$ cat config.mk
export PLATFORM = ihp-sg13g2
export DESIGN_NAME = msi_cache_ctrl
export DESIGN_NICKNAME = d
export VERILOG_FILES = /design/src/rtl/msi_cache_ctrl.sv
export SDC_FILE = /design/constraint.sdc
export NUM_CORES = 1
export LEC_CHECK = 0
export ABC_AREA = 1
export BUFFER_PORTS_ARGS = -buffer_cell sg13g2_buf_2
export CAP_MARGIN = 20
export CELL_PAD_IN_SITES_DETAIL_PLACEMENT = 1
export CELL_PAD_IN_SITES_GLOBAL_PLACEMENT = 1
export CORE_MARGIN = 20
export CORE_UTILIZATION = 44
export DETAILED_ROUTE_END_ITERATION = 7
export PLACE_DENSITY_LB_ADDON = 0.1
export REMOVE_ABC_BUFFERS = 1
export SYNTH_ARGS = -nofsm -noshare
export SYNTH_HDL_FRONTEND = slang
export SYNTH_SLANG_ARGS = --single-unit
export TNS_END_PERCENT = 50
$ cat constraint.sdc
create_clock -name clock -period 1.62 [get_ports clock]
set_clock_uncertainty 0.05 [all_clocks]
set_input_delay 0.162 -clock clock [delete_from_list [all_inputs] [get_ports clock]]
set_output_delay 0.162 -clock clock [all_outputs]
set_load 0.05 [all_outputs]
$ cat src/rtl/msi_cache_ctrl.sv
// Direct-mapped write-back L1 controller with MSI snooping; one CPU port, one shared bus.
// All outputs registered (decision at cycle t visible at t+1); snoops take priority and stall the CPU-side FSM.
module msi_cache_ctrl #(
  parameter int ADDR_W = 3,
  parameter int DATA_W = 4,
  parameter int LINES  = 2
) (
  input  logic              clock,
  input  logic              reset,
  input  logic              cpu_req,
  input  logic              cpu_write,
  input  logic [ADDR_W-1:0] cpu_address,
  input  logic [DATA_W-1:0] cpu_data_in,
  output logic              cpu_done,
  output logic [DATA_W-1:0] cpu_data_out,
  output logic              bus_read_miss,
  output logic              bus_write_miss,
  output logic              bus_invalidate,
  output logic              bus_write_back,
  output logic [ADDR_W-1:0] bus_address,
  output logic [DATA_W-1:0] bus_data_out,
  input  logic              fill_valid,
  input  logic [DATA_W-1:0] fill_data,
  input  logic              snoop_valid,
  input  logic [1:0]        snoop_type,
  input  logic [ADDR_W-1:0] snoop_address
);
  localparam int IDX_W = $clog2(LINES);
  localparam int TAG_W = ADDR_W - IDX_W;
  localparam logic [1:0] ST_I = 2'b00;
  localparam logic [1:0] ST_S = 2'b01;
  localparam logic [1:0] ST_M = 2'b10;

  typedef enum logic [2:0] {IDLE, LOOKUP, WB, ISSUE, FILL} fsm_t;

  fsm_t              r_fsm;
  logic              r_write;
  logic [ADDR_W-1:0] r_addr;
  logic [DATA_W-1:0] r_wdata;
  logic [1:0]        r_state [LINES];
  logic [TAG_W-1:0]  r_tag   [LINES];
  logic [DATA_W-1:0] r_data  [LINES];

  logic [IDX_W-1:0]  w_ridx, w_sidx;
  logic [TAG_W-1:0]  w_rtag, w_stag;
  logic              w_req_hit, w_snoop_hit, w_snoop_flush, w_stall;

  assign w_ridx = r_addr[IDX_W-1:0];
  assign w_rtag = r_addr[ADDR_W-1:IDX_W];
  assign w_sidx = snoop_address[IDX_W-1:0];
  assign w_stag = snoop_address[ADDR_W-1:IDX_W];

  assign w_req_hit     = (r_state[w_ridx] != ST_I) && (r_tag[w_ridx] == w_rtag);
  assign w_snoop_hit   = snoop_valid && (snoop_type != 2'b11) &&
                         (r_state[w_sidx] != ST_I) && (r_tag[w_sidx] == w_stag);
  assign w_snoop_flush = w_snoop_hit && (r_state[w_sidx] == ST_M) && !snoop_type[1];
  // ISSUE only yields when a snoop flush would collide with its bus pulse.
  assign w_stall = (((r_fsm == LOOKUP) || (r_fsm == WB)) && w_snoop_hit) ||
                   ((r_fsm == ISSUE) && w_snoop_flush);

  always_ff @(posedge clock) begin
    if (reset) begin
      r_fsm          <= IDLE;
      r_write        <= 1'b0;
      r_addr         <= '0;
      r_wdata        <= '0;
      cpu_done       <= 1'b0;
      cpu_data_out   <= '0;
      bus_read_miss  <= 1'b0;
      bus_write_miss <= 1'b0;
      bus_invalidate <= 1'b0;
      bus_write_back <= 1'b0;
      bus_address    <= '0;
      bus_data_out   <= '0;
      for (int i = 0; i < LINES; i++) begin
        r_state[i] <= ST_I;
        r_tag[i]   <= '0;
        r_data[i]  <= '0;
      end
    end else begin
      cpu_done       <= 1'b0;
      bus_read_miss  <= 1'b0;
      bus_write_miss <= 1'b0;
      bus_invalidate <= 1'b0;
      bus_write_back <= 1'b0;

      if (w_snoop_hit) begin
        if (w_snoop_flush) begin
          bus_write_back <= 1'b1;
          bus_address    <= snoop_address;
          bus_data_out   <= r_data[w_sidx];
        end
        r_state[w_sidx] <= (snoop_type == 2'b00) ? ST_S : ST_I;
        if ((snoop_type == 2'b00) && (r_state[w_sidx] == ST_S))
          r_state[w_sidx] <= ST_S;
      end

      case (r_fsm)
        IDLE: if (cpu_req) begin
          r_write <= cpu_write;
          r_addr  <= cpu_address;
          r_wdata <= cpu_data_in;
          r_fsm   <= LOOKUP;
        end
        LOOKUP: if (!w_stall) begin
          if (w_req_hit) begin
            cpu_done <= 1'b1;
            r_fsm    <= IDLE;
            if (!r_write) begin
              cpu_data_out <= r_data[w_ridx];
            end else begin
              r_data[w_ridx]  <= r_wdata;
              r_state[w_ridx] <= ST_M;
              if (r_state[w_ridx] == ST_S) begin
                bus_invalidate <= 1'b1;
                bus_address    <= r_addr;
              end
            end
          end else begin
            r_fsm <= (r_state[w_ridx] == ST_M) ? WB : ISSUE;
          end
        end
        WB: if (!w_stall) begin
          // A stalling snoop may already have demoted the victim; flush only if still dirty.
          if (r_state[w_ridx] == ST_M) begin
            bus_write_back  <= 1'b1;
            bus_address     <= {r_tag[w_ridx], w_ridx};
            bus_data_out    <= r_data[w_ridx];
            r_state[w_ridx] <= ST_I;
          end
          r_fsm <= ISSUE;
        end
        ISSUE: if (!w_stall) begin
          bus_read_miss  <= !r_write;
          bus_write_miss <= r_write;
          bus_address    <= r_addr;
          r_fsm          <= FILL;
        end
        FILL: if (fill_valid) begin
          r_tag[w_ridx] <= w_rtag;
          cpu_done      <= 1'b1;
          r_fsm         <= IDLE;
          if (r_write) begin
            r_state[w_ridx] <= ST_M;
            r_data[w_ridx]  <= r_wdata;
          end else begin
            r_state[w_ridx] <= ST_S;
            r_data[w_ridx]  <= fill_data;
            cpu_data_out    <= fill_data;
          end
        end
        default: r_fsm <= IDLE;
      endcase
    end
  end
endmodule

# After elaboration in Yosys (flattened, before gate mapping)
# Memory sizes are Yosys's and may differ from the RTL's. A register that Yosys moved wholly into a read port is not among the register bits.
# Index checks and enable logic that the tools add are counted.
[op_classes]
n_bitwise = 10
n_reduce_logical = 27
eq_ne = 19
muxes = 96
[ops]
columns = ["op", "count"]
rows = [
  ["$mux W1", 57],
  ["$mux W4", 13],
  ["$mux W3", 14],
  ["$ne A2 B2 Y1 const B", 9],
  ["$mux W2", 8],
  ["$pmux W3 S5", 1],
  ["$logic_and A1 B1 Y1", 9],
  ["$pmux W3 S3", 1],
  ["$pmux W4 S2", 1],
  ["$eq A3 B2 Y1 const B", 2],
  ["$or A1 B1 Y1", 6],
  ["$reduce_and A6 Y1", 1],
  ["$reduce_bool A2 Y1", 3],
  ["$reduce_or A2 Y1", 3],
  ["$reduce_and A5 Y1", 1],
  ["$reduce_or A5 Y1", 1],
  ["$eq A2 B1 Y1 const B", 2],
  ["$eq A2 B2 Y1", 2],
  ["$eq A2 B2 Y1 const B", 2],
  ["$not A1 Y1", 4],
  ["$reduce_or A4 Y1", 1],
  ["$eq A3 B1 Y1 const B", 1],
  ["$eq A3 B3 Y1 const B", 1],
  ["$logic_not A3 Y1", 1],
  ["other kinds (6)", 8],
]
[word_totals]
output_inout_bits = 16
mem_bits_rw = 16
input_bits = 22
register_bits = 27
elab_cells = 167
n_memories = 3
[memory_table]
columns = ["name", "depth", "word_bits", "read_ports", "rd_clocked_by_memory_dff", "wr", "line", "source"]
rows = [
  ["r_data", 2, 4, 2, 1, 2, "42", "logic [DATA_W-1:0] r_data [LINES];"],
  ["r_state", 2, 2, 2, 1, 2, "40", "logic [1:0] r_state [LINES];"],
  ["r_tag", 2, 2, 2, 1, 2, "41", "logic [TAG_W-1:0] r_tag [LINES];"],
]

# Logic depth before layout (Yosys ltp)
# Gate-level depths: netlist (run 1).
[logic_depth]
word_depth = 17
ltp_mapped = 14
mapped_depth_nobuf = 14

# Worst setup path before layout (run 1)
# OpenSTA, ideal clock, no wires.
[synth_path]
kind = "reg2reg"
startpoint = "register with a tool-made name"
endpoint = "memory r_data[1][0]"
path_slack_ns = 0.401
path_buffers = 1
stages_incl_launch_ff = 12
required_time_ns = 1.441
t_arrival_ns = 1.040
setup_time_ns = 0.129
synth_period_minus_slack_ns = 1.219
cell_sequence = "dfrbpq_1 > buf_4 > nand2_1 > o21ai_1 > xnor2_1 > nor3_2 > nand3_1 > nand2_1 > nand2_1 > inv_2 > nand2_1 > o21ai_1"
[synth_lines]
columns = ["item", "line"]
rows = [
  ["end, declared", "42"],
]

==> results of run 1 <==
worst max-delay path: cells and delay by family (launching register included):
kind,cells,cell delay (ns)
buffers and inverters,2,0.15
AOI/OAI and AO/OA,1,0.04
and+or+nand+nor,10,0.88
DFF,1,0.22
cells by family (layout without fill, tap and decap cells):
logic type	count (synthesis)	after routing	share of synthesized area
DFF	44	44	0.479
other	1	44	0.00161
AOI/OAI and AO/OA	78	78	0.162
buffers and inverters	52	107	0.0753
and+or+nand+nor	156	156	0.279
xor gates and xnor gates	1	1	0.00322
cell usage after synthesis, drive strengths merged (4+ instances only):
library cell	instances	area, µm²
a21oi	26	236
a221oi	4	58.1
buf	8	67.1
dfrbpq	44	2160
inv	44	272
nand2	89	675
nand3	22	200
nor2	31	236
nor2b	4	47.2
nor3	8	79.8
o21ai	47	426
sequential cells by signal (all words and copies together), names as in the netlist, named ones only:
register and cells:
r_tag 4, bus_write_back 1, cpu_data_out 4, r_wdata 4, bus_invalidate 1, r_addr 3
r_state 4, bus_address 3, r_fsm 3, cpu_done 1, bus_read_miss 1, bus_write_miss 1
r_write 1, bus_data_out 4, r_data 8
timing repair:
item / CTS / global route
endpoints found under the setup margin: 0 / 11
gates resized for setup: 0 / 3
setup buffers: 0 / 0
path summary, 6_finish.rpt:
path                        start               to  slack (ns)  cells after the start
setup / recovery         register     r_data[0][1]        0.14                     13
hold / removal          cpu_write          r_write        0.08                      3
setup reg to reg         register     r_data[0][1]        0.14                     13
hold reg to reg   cpu_data_out[0]  cpu_data_out[0]        0.24                      2
layer usage:
| metal | up-vias | global-route usage | wire [µm] |
|---|---|---|---|
| Metal4 | 0 | 0 | 183 |
| Metal5 | - | 0 | 0 |
| Metal1 | 1265 | - | - |
| Metal3 | 38 | 0.114 | 4550 |
| Metal2 | 1045 | 0.168 | 4970 |
per-stage QoR:
| step | instances | power (mW) | hold WS [ns] | cell area (µm²) | setup WS (ns) |
|---|---|---|---|---|---|
| 5_1_grt | 430 | 2.74 | 0.0758 | 5340 | 0.00348 |
| 3_3_place_gp | 417 | 2.15 | 0.227 | 5180 | 0.0963 |
| 2_1_floorplan | 367 | 2.00 | 0.165 | 4750 | 0.335 |
| 6_report | 430 | 2.61 | 0.0849 | 5340 | 0.143 |
| 4_1_cts | 430 | 2.64 | 0.0727 | 5330 | 0.129 |
| 3_5_place_dp | 417 | 2.17 | 0.230 | 5180 | 0.0482 |
layout make-up:
cell class,instances,area share
Multi-Input combinational cell,235,0.376
Timing Repair Buffer,50,0.0805
Clock buffer,9,0.0245
Clock inverter,4,0.00408
Inverter,44,0.0510
Tie cell,44,0.0598
Sequential cell,44,0.404
power groups by stage:
| stage | registers [mW] | clock network, mW | logic, mW |
|---|---|---|---|
| global route | 1.68 | 0.524 | 0.533 |
| CTS | 1.67 | 0.487 | 0.476 |
| detailed placement | 1.69 | 0 | 0.474 |
| global placement | 1.69 | 0 | 0.460 |
| floorplan | 1.74 | 0 | 0.254 |
| finish | 1.67 | 0.463 | 0.473 |
==> results.yml, run 1 <==
run_status:
  outcome: "complete, no violations"
cts:
  cts_sinks: 44
  cts_max_level: 3
  root_buffer: "buf_4"
  path_clk_slew_ns: 0.04
  cts_buffer_depth: 2
  cts_tree: "built"
  clk_latency_ns: 0.24
  numCtsBuffers: 9
  cts_hold_buf: 0
synth:
  synth_warnings: 1
  ys.flop_type: "dfrbpq_1"
  synth_cells: 332
  synth_seq_area_share: 0.479
  synth_cell_types: 25
  synth_area_per_cell_um2: 13.6
  synth-seq-cells: 44
  syn-cell-area_um2: 4500
sta:
  maxSlewViolCount: 0
  totalNegativeSetupSlack_ns: 0
  final.period_utilization: 0.912
  layout_min_cycle_time_ns: 1.48
  hold_viol_final: 0
  drv_fanout: 0
  slew_headroom: 0.882
  worst_slew_pin_slew_ns: 0.295
  rsz0062_at_grt: "no"
  max_freq_ghz: 0.677
  setup_violations: 0
pwr:
  power_frac_comb: 0.181
  clkPwrFrac: 0.177
  power_density_nw_per_um2: 489
  p_seq_frac: 0.641
  irDropWorstVdd_mv: 5.68
  power.internal_mw: 1.98
  swShare: 0.243
  p_leak_nw: 259
  power.switching_mw: 0.633
floorplanning:
  die_y_um: 141
  core_area_um2: 9910
  initial_utilization: 0.455
  pin_count: 38
  dieArea_um2: 19900
  dieWidth_um: 141
  rows: 26
  tapCellCount: 0
route:
  drc: 0
  vias_per_cell: 5.46
  drtIter0Drc: 93
  wirelength_um: 9700
  detail_route.wl_per_cell_um: 22.6
  vias: 2348
  final_antenna_net_count: 0
  first_pass_iters: 4
global_routing:
  grt_pass1_wl_um: 15100
  antenna_found_initial: 0
  grt_pass1_vias: 2456
  grt_usage: 0.0689
  grt_start_max_net_pins: 9
  grt_overflow: 0
layout:
  final_common_cell: "nand2_1"
  final_core_util: 0.539
  nets: 450
  regArea_um2: 2160
  diodes: 0
  layout-drive-gt1-share: 0.163
  final_cell_mix: "nand2_1, o21ai_1, tiehi"
  area_growth_pct: 18.6
  fillers: 749
  multi_input_area_um2: 2010
setup_path:
  critPathRequiredTime_ns: 1.67
  cp_common_cell: "nand2_1"
  end_kind: "register"
  critical_path_class: "reg -> reg"
  worstPathArrival_ns: 1.53
  crit_chain: "inv_1 -> nand2_1 -> nand2_1 -> nand2_1 -> nand2_1 -> nand2_1 -> nor3_2 -> nand3_1 -> nand2_1 -> nand2_1 -> inv_2 -> nand2_1 -> o21ai_1"
  critPathSlowestCell: "dfrbpq_2"
  start_kind: "register"
  cpPeakStageDelay_ns: 0.22
  path_max_fanout: 7
place:
  dp_hpwl_um: 8010
  gp_congestion: 0.476
  port_buffers: 37
run:
  max_cap_viol_count: 0
worst_hold_path:
  hp-class: "in -> reg"
Power figures use the tool's default switching activity.
==> run 2, diff against run 1 <==
--- a/config.mk
+++ b/config.mk
@@ -13,8 +13,7 @@
 export CORE_MARGIN = 20
 export CORE_UTILIZATION = 44
 export DETAILED_ROUTE_END_ITERATION = 7
-export PLACE_DENSITY_LB_ADDON = 0.1
-export REMOVE_ABC_BUFFERS = 1
+export PLACE_DENSITY = 0.82
 export SYNTH_ARGS = -nofsm -noshare
 export SYNTH_HDL_FRONTEND = slang
 export SYNTH_SLANG_ARGS = --single-unit
==> constraint.sdc (replaced) <==
create_clock -name clock -period 1.62 [get_ports clock]
set_clock_uncertainty 0.05 [all_clocks]
set_input_delay 0.162 -clock clock [delete_from_list [all_inputs] [get_ports clock]]
set_output_delay 0.162 -clock clock [all_outputs]
set_load 0.01 [all_outputs]
==> run 2 against run 1 <==
Compared with the run above: die area is the same; first-iteration DRC count grew 3.2%; sequential power is essentially flat; sequential share of layout area about the same; flip-flop and latch count is the same; cell area about the same; via count hardly changed; critical path type unchanged; largest cell class unchanged.
==> results.yml, run 2 (synthesis gave the netlist of run 1 again) <==
setup_path:
  critPathRequiredTime_ns: 1.67
  critical_path_class: "reg -> reg"
  path_max_fanout: 8
  r2r.worst_path.cells: 10
  endpoint: "cpu_data_out[3]"
  worstPathArrival_ns: 1.49
  worstReg2RegEnd: "cpu_data_out[3]"
  start_kind: "register"
  crit_start: "r_tag[0][1]"
  rrSetupSlack_ns: 0.18
  timing.rr.start: "r_tag[0][1]"
  end_kind: "register"
cts:
  path_clk_slew_ns: 0.05
  cts_setup_buffers: 0
  cts_max_level: 3
  cts_sinks: 44
  clk_latency_ns: 0.24
  cts_tree: "built"
  cts_buffer_depth: 2
  numCtsBuffers: 9
  cts_hold_buf: 0
  cts_resized: 0
  root_buffer: "buf_4"
sta:
  maxSlewViolCount: 0
  final.period_utilization: 0.892
  timing.hold.ws_ns: 0.0805
  layout_min_cycle_time_ns: 1.44
  rsz0062_at_grt: "no"
  drv_fanout: 0
  hold_viol_final: 0
  setup_violations: 0
  max_freq_ghz: 0.692
  slew_headroom: 0.903
  worst_slew_pin_slew_ns: 0.243
  totalNegativeSetupSlack_ns: 0
  worst_slack_ns: 0.176
place:
  dp_hpwl_um: 8060
  postPlaceCellArea_um2: 5190
  port_buffers: 37
  place_inst: 418
  gp_congestion: 0.496
  dp_worst_setup_slack_ns: 0.0762
layout:
  diodes: 0
  final_cell_mix: "nand2_1, o21ai_1, tiehi"
  final_core_util: 0.539
  instances_no_fill: 431
  area_growth_pct: 18.6
  final_common_cell: "nand2_1"
  nets: 451
  fin_area_um2: 5340
  fillers: 728
  largest_register: "r_data"
  layout-drive-gt1-share: 0.160
  largest_reg_flops: 8
run:
  max_cap_viol_count: 0
global_routing:
  antenna_found_initial: 0
  grt_pass1_wl_um: 15700
  grt_overflow: 0
  grt_start_max_net_pins: 9
  grt_usage: 0.0718
  grt_pass1_vias: 2451
route:
  vias_per_cell: 5.44
  wirelength_um: 9880
  drtIter0Drc: 96
  first_pass_iters: 4
  drc: 0
  detail_route.wl_per_cell_um: 22.9
  vias: 2346
  wl_metal2_um: 5250
  final_antenna_net_count: 0
  wl_metal3_um: 4470
  dr_wl_metal4_um: 167
run_status:
  outcome: "complete, no violations"
pwr:
  power_density_nw_per_um2: 483
  p_leak_nw: 261
  irDropWorstVdd_mv: 5.56
  p_total_mw: 2.58
floorplanning:
  core_area_um2: 9910
  pin_count: 38
  dieArea_um2: 19900
  tapCellCount: 0
  die_y_um: 141
  initial_utilization: 0.455
  rows: 26
  dieWidth_um: 141
worst_hold_path:
  whs_path_depth: 3
  hp-class: "in -> reg"
[run 2: cell count changes in the layout (fill, tap and decap cells not counted), sizes merged]
cell,before,now
buf,59,60
[run 2: area by class of cell]
cell class	instances	area, µm²	area share
multi-input cells	235	2000	0.375
inverters	44	272	0.0510
repair buffers	51	439	0.0822
clock inverters	4	21.8	0.00408
flip-flops and latches	44	2160	0.404
clock buffers	9	131	0.0245
tie cells	44	319	0.0598
[run 2: worst min path at each step]
| stage | end | startpoint | slack [ns] |
|---|---|---|---|
| after floorplan | r_wdata[0] | r_wdata[0] | 0.22 |
| after global placement | cpu_data_out[2] | cpu_data_out[2] | 0.23 |
| after detailed placement | cpu_data_out[0] | cpu_data_out[0] | 0.24 |
| after CTS | r_wdata[1] | cpu_data_in[1] | 0.07 |
| after global routing | r_write | cpu_write | 0.07 |
| final | r_wdata[1] | cpu_data_in[1] | 0.08 |
[run 2: report_power, final]
group          switching, mW  internal [mW]
combinational          0.281          0.149
sequential            0.0597           1.62
clock                  0.265          0.212
total                  0.605           1.98
[run 2: metal layers]
| metal | vias up | part of all wire | track usage |
|---|---|---|---|
| Metal4 | 0 | 0.017 | 0 |
| Metal2 | 1049 | 0.53 | 0.182 |
| Metal5 | - | 0 | 0 |
| Metal1 | 1265 | - | - |
| Metal3 | 32 | 0.45 | 0.113 |
[run 2: worst max-delay path: stages (launching register included)]
cell and delay (ns):
dfrbpq_1 0.24, inv_1 0.05, o21ai_1 0.17, xnor2_1 0.17
nor2_1 0.08, nor2_2 0.08, nor2_1 0.05, o21ai_1 0.06
buf_2 0.16, o21ai_1 0.08, a21oi_1 0.11
==> run 3, diff against run 2 <==
--- a/config.mk
+++ b/config.mk
@@ -13,7 +13,7 @@
 export CORE_MARGIN = 20
 export CORE_UTILIZATION = 44
 export DETAILED_ROUTE_END_ITERATION = 7
-export PLACE_DENSITY = 0.82
+export PLACE_DENSITY_LB_ADDON = 0.1
 export SYNTH_ARGS = -nofsm -noshare
 export SYNTH_HDL_FRONTEND = slang
 export SYNTH_SLANG_ARGS = --single-unit
==> run 3 against run 2 <==
Compared with the run above: cell count unchanged; combinational power fell by 1%; total power decreased by 0.89%; first-iteration DRC count decreased by 3.1%; count of clock-buffer cells in the layout is the same; critical endpoint unchanged; highest routed layer unchanged.
==> results.yml, run 3 (synthesis gave the netlist of run 1 again) <==
cts:
  numCtsBuffers: 9
  cts_max_level: 3
  cts_tree: "built"
  cts_resized: 0
  clk_latency_ns: 0.24
  cts_buffer_depth: 2
  cts_sinks: 44
  cts_setup_buffers: 0
  cts_hold_buf: 0
  root_buffer: "buf_4"
  path_clk_slew_ns: 0.05
place:
  port_buffers: 37
  postPlaceCellArea_um2: 5190
  dp_hpwl_um: 7920
  gp_congestion: 0.505
route:
  wirelength_um: 9590
  drc: 0
  drtIter0Drc: 93
  final_antenna_net_count: 0
  detail_route.wl_per_cell_um: 22.3
  vias: 2326
  vias_per_cell: 5.40
  first_pass_iters: 4
run:
  max_cap_viol_count: 0
setup_path:
  end_kind: "register"
  r2r.worst_path.cells: 9
  cp_common_cell: "o21ai_1"
  endpoint: "cpu_data_out[3]"
  worstReg2RegEnd: "cpu_data_out[3]"
  critPathSlowestCell: "dfrbpq_1"
  start_kind: "register"
  cp_top_family: "compound AO/OA/AOI/OAI gates"
  cpPeakStageDelay_ns: 0.25
  crit_chain: "o21ai_1 -> xnor2_1 -> nor2_1 -> nor2_2 -> nor2_1 -> o21ai_1 -> buf_1 -> o21ai_1 -> a21oi_1"
  rrSetupSlack_ns: 0.16
  worstPathArrival_ns: 1.51
  cp_num_cells: 9
  critical_path_class: "reg -> reg"
  critPathRequiredTime_ns: 1.68
  worst-path-buf-inv: 1
  path_max_fanout: 8
floorplanning:
  rows: 26
  die_y_um: 141
  initial_utilization: 0.455
  tapCellCount: 0
  dieWidth_um: 141
  dieArea_um2: 19900
  core_area_um2: 9910
  pin_count: 38
pwr:
  power.switching_mw: 0.585
  power_frac_comb: 0.166
  p_total_mw: 2.56
  p_seq_frac: 0.653
  irDropWorstVdd_mv: 6.88
  p_leak_nw: 258
  swShare: 0.229
  clkPwrFrac: 0.182
  power.internal_mw: 1.97
  power_density_nw_per_um2: 479
global_routing:
  grt_pass1_vias: 2490
  grt_overflow: 0
  grt_pass1_wl_um: 15100
  grt_start_max_net_pins: 9
  antenna_found_initial: 0
  grt_usage: 0.0684
layout:
  area_growth_pct: 18.6
  largest_register: "r_data"
  diodes: 0
  nets: 451
  final_common_cell: "nand2_1"
  final_core_util: 0.539
  largest_reg_flops: 8
  layout-drive-gt1-share: 0.158
  final_cell_mix: "nand2_1, o21ai_1, dfrbpq_1, tiehi, inv_1"
  fin_area_um2: 5340
sta:
  rsz0062_at_grt: "no"
  setup_violations: 0
  final.period_utilization: 0.899
  worst_slew_pin_slew_ns: 0.281
  max_freq_ghz: 0.687
  layout_min_cycle_time_ns: 1.46
  slew_headroom: 0.888
  hold_viol_final: 0
  maxSlewViolCount: 0
  drv_fanout: 0
  totalNegativeSetupSlack_ns: 0
worst_hold_path:
  hp-class: "in -> reg"
run_status:
  outcome: "complete, no violations"
-- run 3: cell types whose count changed in the layout (fill, tap and decap cells not counted) --
cell      delta
dfrbpq_2     -1
dfrbpq_1     +1
-- run 3: worst min-delay path by stage --
stage / endpoint / slack (ns) / cells after the start / startpoint
after CTS: r_wdata[0] / 0.07 / 3 / cpu_data_in[0]
after global placement: cpu_data_out[2] / 0.23 / 2 / cpu_data_out[2]
after floorplan: r_wdata[0] / 0.22 / 2 / r_wdata[0]
after global routing: r_wdata[1] / 0.07 / 3 / cpu_data_in[1]
after detailed placement: cpu_data_out[1] / 0.23 / 2 / cpu_data_out[1]
final: r_wdata[0] / 0.08 / 3 / cpu_data_in[0]
-- run 3: power groups by stage --
stage / combinational [mW] / clock [mW] / sequential [mW]
2_1_floorplan: 0.279 / 0 / 1.68
3_3_place_gp: 0.412 / 0 / 1.69
3_5_place_dp: 0.421 / 0 / 1.69
4_1_cts: 0.425 / 0.478 / 1.67
5_1_grt: 0.476 / 0.521 / 1.68
6_report: 0.424 / 0.465 / 1.67
-- run 3: tightest hold or removal path: stages --
cell     delay (ns)
buf_2          0.06
o21ai_1        0.09
a21oi_1        0.03
-- run 3: area by class of cell --
cell class / instances / area, µm²
fill: 741 / 4570
sequential: 44 / 2160
multi-input combinational: 235 / 2000
timing repair buffer: 51 / 439
tie: 44 / 319
inverter: 44 / 272
clock buffer: 9 / 131
clock inverter: 4 / 21.8
-- run 3: stage by stage --
stage	hold slack (ns)	worst slack [ns]	cells
floorplan	0.221	0.401	375
global placement	0.229	0.132	418
detailed placement	0.231	0.0787	418
CTS	0.0685	0.174	431
global route	0.0660	0.00313	431
finish	0.0796	0.164	431
-- run 3: metal layers --
layer	vias up	routed length [µm]	global-route usage
Metal3	36	4480	0.114
Metal1	1265	-	-
Metal2	1025	4890	0.166
Metal5	-	0	0
Metal4	0	218	0
